--- src/rtl/disp_sched.sv ---
// Display scheduler: walks the six clock modes, picks the display word, blinks the
// field under edit and lets alarm/countdown events take over the hex8 display.
module disp_sched #(
    parameter int MCNT_BLINK   = 25_000_000-1,
    parameter int MCNT_S       = 50_000_000-1,
    parameter int ALARM_HOLD_S = 10
) (
    input  logic        Clk,
    input  logic        Reset,
    input  logic        Mode_key,
    input  logic        Field_key,
    input  logic        Ack_key,
    input  logic        Alarm_hit,
    input  logic        Countdown_done,
    input  logic [31:0] Clock_data,
    input  logic [31:0] Calendar_data,
    input  logic [31:0] Alarm_data,
    input  logic [31:0] Countdown_data,
    output logic [31:0] Disp_Data,
    output logic [2:0]  Mode,
    output logic        Edit_en,
    output logic [1:0]  Edit_field,
    output logic        Ring
);

    localparam int BW = (MCNT_BLINK > 0) ? $clog2(MCNT_BLINK + 1) : 1;
    localparam int PW = (MCNT_S > 0) ? $clog2(MCNT_S + 1) : 1;
    localparam int HW = (ALARM_HOLD_S > 1) ? $clog2(ALARM_HOLD_S) : 1;

    localparam logic [BW-1:0] BLINK_LAST = BW'(MCNT_BLINK);
    localparam logic [PW-1:0] PRE_LAST   = PW'(MCNT_S);
    localparam logic [HW-1:0] HOLD_LAST  = HW'(ALARM_HOLD_S - 1);

    typedef enum logic [2:0] {
        M_CLOCK      = 3'd0,
        M_CLOCK_C    = 3'd1,
        M_CALENDAR   = 3'd2,
        M_CALENDAR_C = 3'd3,
        M_ALARM      = 3'd4,
        M_COUNTER_D  = 3'd5
    } mode_t;

    mode_t          r_mode, w_mode_next;
    logic [1:0]     r_field, w_field_next;
    logic           r_ring, w_ring_next;
    logic           r_src_alarm, w_src_alarm_next;
    logic [BW-1:0]  r_blink, w_blink_next;
    logic           r_phase, w_phase_next;
    logic [PW-1:0]  r_pre, w_pre_next;
    logic [HW-1:0]  r_hold, w_hold_next;
    logic [31:0]    r_disp, w_disp_next;

    logic           w_hit, w_edit_mode, w_mode_acc, w_field_acc;
    logic           w_pre_wrap, w_hold_done;
    logic [31:0]    w_src_word;

    // Keys are swallowed while ringing and on the cycle a hit arrives.
    assign w_hit       = Alarm_hit | Countdown_done;
    assign w_edit_mode = (r_mode == M_CLOCK_C) || (r_mode == M_CALENDAR_C) || (r_mode == M_ALARM);
    assign w_mode_acc  = Mode_key & ~r_ring & ~w_hit;
    assign w_field_acc = Field_key & ~Mode_key & ~r_ring & ~w_hit & w_edit_mode;
    assign w_pre_wrap  = (r_pre == PRE_LAST);
    assign w_hold_done = r_ring & w_pre_wrap & (r_hold == HOLD_LAST);

    always_comb begin
        w_mode_next  = r_mode;
        w_field_next = r_field;
        case (r_mode)
            M_CLOCK:      if (w_mode_acc) w_mode_next = M_CLOCK_C;
            M_CLOCK_C:    if (w_mode_acc) w_mode_next = M_CALENDAR;
            M_CALENDAR:   if (w_mode_acc) w_mode_next = M_CALENDAR_C;
            M_CALENDAR_C: if (w_mode_acc) w_mode_next = M_ALARM;
            M_ALARM:      if (w_mode_acc) w_mode_next = M_COUNTER_D;
            M_COUNTER_D:  if (w_mode_acc) w_mode_next = M_CLOCK;
            default:      w_mode_next = M_CLOCK;
        endcase
        if (w_mode_next != r_mode) begin
            w_field_next = 2'd0;
        end else if (w_field_acc) begin
            w_field_next = (r_field >= 2'd2) ? 2'd0 : r_field + 2'd1;
        end
    end

    always_comb begin
        w_ring_next      = r_ring;
        w_src_alarm_next = r_src_alarm;
        w_pre_next       = r_pre;
        w_hold_next      = r_hold;
        if (w_hit) begin
            w_ring_next      = 1'b1;
            w_src_alarm_next = Alarm_hit;
            w_pre_next       = '0;
            w_hold_next      = '0;
        end else if (r_ring) begin
            if (Ack_key || w_hold_done) begin
                w_ring_next = 1'b0;
                w_pre_next  = '0;
                w_hold_next = '0;
            end else if (w_pre_wrap) begin
                w_pre_next  = '0;
                w_hold_next = r_hold + HW'(1);
            end else begin
                w_pre_next  = r_pre + PW'(1);
            end
        end
    end

    // Restarting the blink on any accepted key keeps the edited field visible at once.
    always_comb begin
        w_blink_next = r_blink + BW'(1);
        w_phase_next = r_phase;
        if (w_mode_acc || w_field_acc || (w_hit && !r_ring)) begin
            w_blink_next = '0;
            w_phase_next = 1'b0;
        end else if (r_blink == BLINK_LAST) begin
            w_blink_next = '0;
            w_phase_next = ~r_phase;
        end
    end

    always_comb begin
        case (r_mode)
            M_CLOCK, M_CLOCK_C:       w_src_word = Clock_data;
            M_CALENDAR, M_CALENDAR_C: w_src_word = Calendar_data;
            M_ALARM:                  w_src_word = Alarm_data;
            default:                  w_src_word = Countdown_data;
        endcase
        w_disp_next = w_src_word;
        if (r_ring) begin
            if (r_phase) w_disp_next = 32'hFFFF_FFFF;
            else         w_disp_next = r_src_alarm ? Alarm_data : Countdown_data;
        end else if (Edit_en && r_phase) begin
            case (r_field)
                2'd0:    w_disp_next[31:24] = 8'hFF;
                2'd1:    w_disp_next[19:12] = 8'hFF;
                2'd2:    w_disp_next[7:0]   = 8'hFF;
                default: w_disp_next = w_src_word;
            endcase
        end
    end

    always_ff @(posedge Clk) begin
        if (Reset) begin
            r_mode      <= M_CLOCK;
            r_field     <= 2'd0;
            r_ring      <= 1'b0;
            r_src_alarm <= 1'b0;
            r_blink     <= '0;
            r_phase     <= 1'b0;
            r_pre       <= '0;
            r_hold      <= '0;
            r_disp      <= 32'd0;
        end else begin
            r_mode      <= w_mode_next;
            r_field     <= w_field_next;
            r_ring      <= w_ring_next;
            r_src_alarm <= w_src_alarm_next;
            r_blink     <= w_blink_next;
            r_phase     <= w_phase_next;
            r_pre       <= w_pre_next;
            r_hold      <= w_hold_next;
            r_disp      <= w_disp_next;
        end
    end

    assign Disp_Data  = r_disp;
    assign Mode       = r_mode;
    assign Edit_field = r_field;
    assign Ring       = r_ring;
    assign Edit_en    = w_edit_mode & ~r_ring;

endmodule

--- config.mk ---
export PLATFORM = ihp-sg13g2
export DESIGN_NAME = disp_sched
export DESIGN_NICKNAME = d
export VERILOG_FILES = /design/src/rtl/disp_sched.sv
export SDC_FILE = /design/constraint.sdc
export NUM_CORES = 1
export LEC_CHECK = 0
export ABC_AREA = 1
export BUFFER_PORTS_ARGS = -buffer_cell sg13g2_buf_2
export CORE_ASPECT_RATIO = 1.5
export CORE_MARGIN = 24
export CORE_UTILIZATION = 54
export CTS_CLUSTER_SIZE = 7
export DETAILED_ROUTE_END_ITERATION = 10
export GPL_TIMING_DRIVEN = 0
export PLACE_DENSITY = 0.83
export SYNTH_ARGS = -nofsm -noshare
export SYNTH_HDL_FRONTEND = slang
export SYNTH_SLANG_ARGS = --single-unit
--- constraint.sdc ---
create_clock -name Clk -period 2.5 [get_ports Clk]
set_clock_uncertainty 0.15 [all_clocks]
set_input_delay 0.125 -clock Clk [delete_from_list [all_inputs] [get_ports Clk]]
set_output_delay 0.125 -clock Clk [all_outputs]
set_load 0.05 [all_outputs]
==> results.yml, run 1 <==
floorplan:
  die_x_microns: 160
  chipHeight_microns: 216
  nWellTaps: 0
  ios: 174
  num_rows: 43
  initial_utilization_pct: 56.0
  core_area_sq_um: 18200
  die-area_sq_um: 34600
critical_path:
  path_class: "reg -> reg"
  crit_required_ps: 2510
  crit_path_max_fanout: 8
  ff2ff_path_depth: 10
  start_kind: "flip-flop"
  arrival_ps: 2570
  end_kind: "flip-flop"
sta:
  max_slew_margin_pct: 83.4
  tightest_slew_ps: 416
  slew_violations: 0
  finalCriticalPeriod_ps: 2550
  finalHoldViolations: 0
  setup_viol: 7
  whs_ps: 25.7
  setup_ws_ps: -54.5
  finalCritPeriodShare_pct: 102
  drv_fanout: 1
  fmax_ghz: 0.391
clock_tree:
  clock_latency_ps: 310
  clock-root-buffer: "buf_8"
  clock_path_buffers: 2
  clk_pin_slew_ps: 30
  clock-sinks: 95
  htreeDepth: 4
  cts_buffers: 17
  cts_tree: "built"
grt:
  grtUsageTotal_pct: 14.5
  grt_pass1_wl_microns: 55500
  grt_pass1_vias: 7143
  overflow: 0
  antenna_found_initial: 0
  grt_max_degree: 17
status:
  violations: "max-fanout violations, negative setup slack"
  status: "complete, but fails checks"
layout:
  drive_gt1_share_pct: 19.4
  antennaDiodeCount: 0
  nets: 1314
  syn_to_final_growth_pct: 50.7
  final_core_util_pct: 84.4
flow_run:
  cap_violations: 0
min_path:
  hold_path.class: "in -> reg"
  holdPathStages: 5
logic_synthesis:
  ys_warn_count: 1
  synthDistinctLibCells: 27
  synth-seq-cells: 95
  yosysSeqAreaShare_pct: 45.7
  synthCells: 741
  synth_ff_type: "dfrbpq_1"
  syn_area_per_cell_sq_um: 13.7
  syn_area_sq_um: 10200
  synth_most_common_cell: "nor2_1"
  synth_area_leaders: "dfrbpq_1 (46%), nor2_1 (7.0%), nand2_1 (6.3%)"
  yosysTopAreaCell: "dfrbpq_1"
  ys_top_cells_by_count: "nor2_1 (98), dfrbpq_1 (95), inv_1 (91)"
  synth_top_cell_area_share_pct: 45.7
route:
  drt-total-wl_microns: 42900
  wl_metal4_microns: 9700
  drt_iter0_markers: 1192
  final_antenna_net_count: 0
  first_pass_iters: 5
  route.detailed.drc: 0
  post_drt_via_cell_ratio: 6.97
  wl_per_cell_microns: 36.4
  wl_metal3_microns: 15200
  via_count: 8207
  wl_metal2_microns: 17600
placed_design:
  dp_worst_setup_slack_ps: 435
  dpl.hpwl_microns: 22700
  portBuffers: 172
  gp_congestion: 0.611
pwr:
  ir_drop_mv: 5.36
  power_density_nw_per_um2: 270
  power_uw: 4150
  p_leak_uw: 0.327
[placed cells by master, fill, tap and decap left out]
master,instances
nor2_2,7
tiehi,95
a221oi_1,12
and3_1,4
mux2_1,1
and2_1,2
nor2b_1,24
nand2_1,89
nor3_2,10
inv_1,92
nor2b_2,5
nand3_1,14
a21o_1,17
buf_2,178
nand2b_2,2
dlygate4sd3_1,110
a22oi_1,19
o21ai_1,58
a21oi_1,48
dfrbpq_1,95
nor2_1,96
and4_1,1
nor3_1,59
buf_1,72
nor4_1,22
nand4_1,7
nand2_2,9
xnor2_1,9
buf_16,16
buf_8,2
nand3b_1,3
[cells by family after synthesis]
group / share of synthesized area (%)
xor+xnor: 1.28
compound gates: 15.3
flops: 45.7
other cells: 0.0713
buf+inv: 7.43
mux: 0.178
simple gates: 30.1
[registers in the layout (all words and copies together), names as in the netlist]
name and count:
Disp_Data 32, Edit_field 2, Mode 3, Ring 1
r_blink 25, r_hold 4, r_phase 1, r_pre 26
r_src_alarm 1
[metrics by stage]
step           setup TNS, ps  instance area (sq um)  std cells
4_1_cts                    0                  15200       1169
2_1_floorplan              0                  10900        835
6_report                -199                  15300       1178
3_3_place_gp               0                  12400       1007
5_1_grt                 -730                  15300       1178
3_5_place_dp               0                  12700       1043
[area by class of cell]
class	count	area, sq um
multi-input combinational	518	4800
sequential	95	4650
timing repair buffer	325	3700
fill	562	2830
clock buffer	17	749
tie	95	689
inverter	91	495
buffer	36	261
clock inverter	1	5.44
[metal layers]
metal   part of all wire (%)  vias up  GRT usage, %
Metal5                   1.0        -        0.0609
Metal4                    23       75          5.54
Metal3                    35     1117          18.5
Metal2                    41     3673          36.7
Metal1                     -     3342             -
[final timing paths]
kind	from	to	slack, ps
worst max-delay path	Mode[1]	Disp_Data[30]	-50
worst min-delay path	Alarm_data[25]	Disp_Data[25]	30
worst max register to register	Mode[1]	Disp_Data[30]	-50
worst min register to register	r_blink[0]	r_blink[0]	140
[where the power goes]
part           total [uW]  switching, uW  internal [uW]
clock                1450            494            959
sequential           2120           13.9           2110
combinational         577            320            256
total                4150            828           3320
[critical path, cell delays in order (launching register included)]
cell and delay, ps:
dfrbpq_1 280, inv_1 110, nor2_1 210, buf_1 190, buf_1 270, a22oi_1 130, dlygate4sd3_1 430, nand2_1 40
nor4_1 50, dlygate4sd3_1 440, nor2_1 120
[what timing repair did]
item,in CTS,in global routing
setup buffers,0,7
hold buffers,108,2
endpoints found under the hold margin,37,1
setup endpoints to repair,0,25
gates resized for setup,0,11
No activity file was read; power rests on OpenSTA's default activity.
==> inputs of run 2 (changes only) <==
--- a/config.mk
+++ b/config.mk
@@ -10,3 +10,3 @@
 export CORE_ASPECT_RATIO = 1.5
-export CORE_MARGIN = 24
+export CORE_MARGIN = 17
 export CORE_UTILIZATION = 54
==> constraint.sdc (replaced) <==
create_clock -name Clk -period 2.5 [get_ports Clk]
set_clock_uncertainty 0.15 [all_clocks]
set_input_delay 0.5 -clock Clk [delete_from_list [all_inputs] [get_ports Clk]]
set_output_delay 0.5 -clock Clk [all_outputs]
set_load 0.05 [all_outputs]
==> run 2 against run 1 <==
Non-clock buffer count fell by 117. Clock power shrank 3%. Power fell by 6.1%. Critical path depth is 3 higher. Flip-flop and latch count is the same. Register-to-register slack better by 510 ps. Count of clock-buffer cells in the layout unchanged. The run ends with max-fanout violations unresolved. Hold slack better by 120 ps. Sequential share of layout area grew 4.3 points. Maximum frequency is 25% higher. Setup slack better by 510 ps. Die area shrank 15%. Critical endpoint is now r_blink[20].
==> results.yml, run 2 (same netlist as run 1, synthesis figures left out) <==
route:
  wl_per_cell_microns: 24.0
  post_drt_via_cell_ratio: 5.63
  drt_iter0_markers: 398
  wl_metal4_microns: 2060
  via_count: 5977
  final_antenna_net_count: 0
  route.detailed.drc: 0
  drt-total-wl_microns: 25400
  first_pass_iters: 4
  wl_metal2_microns: 13200
  wl_metal3_microns: 10100
layout:
  fin_area_sq_um: 13400
  drive_gt1_share_pct: 20.5
  final_core_util_pct: 74.0
  final_common_cell: "buf_2"
  final_cell_mix: "buf_2 (172), nor2_1 (98), dfrbpq_1 (95), tiehi (95), inv_1 (92)"
  nets: 1197
  largest_register_ffs: 32
  fillers: 904
  antennaDiodeCount: 0
  syn_to_final_growth_pct: 32.0
sta:
  finalCritPeriodShare_pct: 82.0
  max_slew_margin_pct: 73.4
  tightest_slew_ps: 668
  drv_fanout: 1
  slew_violations: 0
  finalHoldViolations: 0
  setup_viol: 0
  fmax_ghz: 0.488
  rsz0062_at_grt: "no"
  finalCriticalPeriod_ps: 2050
  fin_setup_tns_ps: 0
pwr:
  power_frac_seq_pct: 54.3
  comb_power_share_pct: 9.6
  p_leak_uw: 0.364
  clockPowerShare_pct: 36.0
  p_int_uw: 3210
  ir_drop_mv: 4.49
  sw_frac_of_total_pct: 17.7
  power_density_nw_per_um2: 290
  power_uw: 3900
  switchingPower_uw: 689
clock_tree:
  cts_resized: 0
  clk_pin_slew_ps: 30
  cts_setup_buffers: 0
  clock-root-buffer: "buf_8"
  clock_latency_ps: 300
  htreeDepth: 4
  cts_tree: "built"
  cts_buffers: 17
  postCtsHoldBufs: 0
  clock-sinks: 95
  clock_path_buffers: 2
placed_design:
  portBuffers: 172
  dpl.hpwl_microns: 21000
  gp_congestion: 0.515
  placed_area_sq_um: 12700
status:
  violations: "max-fanout violations"
  status: "complete, but fails checks"
grt:
  antenna_found_initial: 0
  grt_pass1_vias: 5598
  grt_pass1_wl_microns: 38600
  overflow: 0
  grt_max_degree: 17
  grtUsageTotal_pct: 11.6
floorplan:
  die-area_sq_um: 29600
  core_area_sq_um: 18200
  die_x_microns: 146
  nWellTaps: 0
  ios: 174
  initial_utilization_pct: 56.0
  chipHeight_microns: 202
  num_rows: 43
flow_run:
  cap_violations: 0
critical_path:
  crit_required_ps: 2510
  end_kind: "flip-flop"
  arrival_ps: 2060
  path_class: "reg -> reg"
  start_kind: "flip-flop"
  crit_path_max_fanout: 5
min_path:
  hold_path.class: "reg -> reg"
## run 2: cell type report
cell class                      count  area [sq um]  share of cell area [%]
Inverter                           91           495                    3.68
Clock inverter                      1          5.44                  0.0405
Tie cell                           95           689                    5.13
Clock buffer                       17           749                    5.57
Buffer                             36           261                    1.94
Sequential cell                    95          4650                    34.6
Timing Repair Buffer              208          1820                    13.5
Multi-Input combinational cell    518          4770                    35.5
## run 2: metal layers
| layer | share of wire, % | track usage (%) | up-vias |
|---|---|---|---|
| Metal5 | 0 | 0 | - |
| Metal3 | 40 | 15.9 | 266 |
| Metal1 | - | - | 3110 |
| Metal4 | 8.1 | 0.944 | 0 |
| Metal2 | 52 | 31.6 | 2601 |
## run 2: worst paths after layout
path / from / to / slack [ps] / depth (start not counted)
worst max-delay path: r_blink[0] / r_blink[20] / 450 / 13
worst min-delay path: r_pre[25] / r_pre[25] / 140 / 1
worst max register to register: r_blink[0] / r_blink[20] / 450 / 13
worst min register to register: r_pre[25] / r_pre[25] / 140 / 1
## run 2: critical path: stages (launching register included)
cell and delay, ps:
dfrbpq_1 210, nand2_2 80, nor3_2 130, nand4_1 200, nor3_2 180, nand3_1 150
nor2_2 140, nand2b_2 80, nor3_2 110, and2_1 140, nand3_1 130, nor2b_2 80
nor2_1 40, nor3_1 90
## run 2: power by group through the flow
stage               Clock [uW]  Combinational [uW]  Sequential, uW
floorplan                    0                 137            2200
global placement             0                 354            2130
detailed placement           0                 369            2130
CTS                       1420                 371            2120
global route              1490                 406            2120
finish                    1400                 376            2120
## run 2: per-stage QoR
stage / cells / hold slack (ps) / setup WS, ps
final: 1061 / 144 / 451
after global routing: 1061 / 159 / 205
after CTS: 1061 / 145 / 442
after detailed placement: 1043 / 129 / 350
after global placement: 1007 / 126 / 401
after floorplan: 835 / 109 / 700
==> inputs of run 3 (changes only) <==
- CORE_UTILIZATION: 54 -> 49
- PLACE_DENSITY: 0.83 -> 0.79
- clock period: 2.5 -> 1.65 ns (I/O delays scaled with it)
==> run 3 against run 2 <==
The run ends with max-fanout violations, negative setup slack unresolved. Via count increased by 17%. Non-clock buffer count rose by 111. Register-to-register slack worse by 810 ps. Count of clock-buffer cells in the layout grew 14. Setup slack worse by 810 ps. Power increased by 57%. Core utilization is 0.69 points lower. Critical endpoint is now r_blink[21]. Largest cell class unchanged. Highest routed layer is now Metal5.
==> results.yml, run 3 (same netlist as run 1, synthesis figures left out) <==
route:
  route.detailed.drc: 0
  drt-total-wl_microns: 30600
  final_antenna_net_count: 0
  wl_per_cell_microns: 25.8
  via_count: 6975
  post_drt_via_cell_ratio: 5.88
  drt_iter0_markers: 600
  first_pass_iters: 5
critical_path:
  arrival_ps: 2040
  worst_r2r_endpoint: "r_blink[21]"
  crit_required_ps: 1680
  crit_path_max_fanout: 3
  ff2ff_path_depth: 15
  r2r_setup_slack_ps: -360
  r2r-start: "r_blink[2]"
  end_kind: "flip-flop"
  start_kind: "flip-flop"
  path_class: "reg -> reg"
grt:
  grt_pass1_wl_microns: 44600
  grtUsageTotal_pct: 12.4
  grt_max_degree: 17
  antenna_found_initial: 0
  overflow: 0
  grt_pass1_vias: 6462
clock_tree:
  clock_path_buffers: 2
  htreeDepth: 4
  clock-root-buffer: "buf_8"
  clk_pin_slew_ps: 30
  cts_tree: "built"
  postCtsHoldBufs: 0
  clock-sinks: 95
  clock_latency_ps: 310
  cts_buffers: 17
layout:
  antennaDiodeCount: 0
  fin_area_sq_um: 14900
  syn_to_final_growth_pct: 46.5
  drive_gt1_share_pct: 27.1
  final_cell_mix: "buf_2 (194), buf_1 (162), tiehi (95)"
  final_core_util_pct: 73.3
  fillers: 962
  final_common_cell: "buf_2"
  largest_register_ffs: 32
  nets: 1308
min_path:
  holdPathStages: 2
  min_to: "Disp_Data[4]"
  hold_path.class: "in -> reg"
  hold_path_startpoint: "Reset"
pwr:
  p_leak_uw: 0.434
  ir_drop_mv: 6.06
  power_density_nw_per_um2: 410
sta:
  whs_ps: 64.7
  setup_ws_ps: -358
  fin_setup_tns_ps: -9290
  finalCriticalPeriod_ps: 2010
  drv_fanout: 1
  finalCritPeriodShare_pct: 122
  tightest_slew_ps: 340
  slew_violations: 0
  setup_viol: 43
  finalHoldViolations: 0
  max_slew_margin_pct: 86.5
  rsz0062_at_grt: "yes"
  fmax_ghz: 0.498
status:
  status: "complete, but fails checks"
  violations: "max-fanout violations, negative setup slack"
floorplan:
  ios: 174
  die_x_microns: 152
  nWellTaps: 0
  core_area_sq_um: 20400
  initial_utilization_pct: 50.0
  chipHeight_microns: 211
  die-area_sq_um: 32000
  num_rows: 46
placed_design:
  dpl.hpwl_microns: 21200
  portBuffers: 172
  placed_area_sq_um: 12700
  gp_congestion: 0.589
flow_run:
  cap_violations: 0
[run 3: changes by cell type in the layout (fill, tap and decap cells not counted), sizes merged]
cell,change
buf,+125
[run 3: power by group]
| part | total [uW] | internal (uW) | switching [uW] |
|---|---|---|---|
| Sequential | 3210 | 3190 | 11.6 |
| Clock | 2300 | 1550 | 750 |
| Combinational | 609 | 232 | 378 |
[run 3: repair_timing]
item                       CTS  global route
gates resized for setup     38            73
setup buffers              138            51
pin swaps                   38            44
setup endpoints to repair   73            71
[run 3: metrics by stage]
stage | total power, uW | setup slack (ps) | cells
2_1_floorplan | 3550 | -117 | 835
3_3_place_gp | 3770 | -350 | 1007
3_5_place_dp | 3800 | -427 | 1042
4_1_cts | 6080 | -226 | 1181
5_1_grt | 6280 | -503 | 1186
6_report | 6110 | -358 | 1186
[run 3: cell type report]
class	instances	area, sq um	area share, %
clock inverter	1	5.44	0.0365
sequential	95	4670	31.3
timing repair buffer	320	2880	19.3
multi-input combinational	518	5020	33.7
inverter	91	526	3.53
tie	95	689	4.62
clock buffer	31	851	5.70
buffer	35	274	1.84
[run 3: worst max-delay path by stage]
stage,start,endpoint
final,r_blink[2],r_blink[21]
after global routing,r_pre[0],r_pre[25]
after CTS,r_blink[1],r_blink[23]
after detailed placement,Alarm_hit,r_pre[21]
after global placement,Alarm_hit,r_pre[23]
after floorplan,r_blink[0],r_blink[21]
[run 3: worst max-delay path: stages (launching register included)]
cell and delay, ps:
dfrbpq_1 180, inv_1 50, nor3_2 120, nand4_1 140, buf_1 110, nor3_2 110, nand3_1 170, nor2_2 150
nand2_2 110, nor2_2 90, nand3_1 110, nor3_2 120, nand2b_2 70, nor2b_2 70, xnor2_1 100, nor2_1 50
[run 3: routing by layer]
layer / routed length (microns) / GRT usage (%) / vias up
Metal5: 36 / 0 / -
Metal4: 3850 / 2.08 / 13
Metal3: 11100 / 15.9 / 491
Metal2: 15700 / 34.1 / 3125
Metal1: - / - / 3346
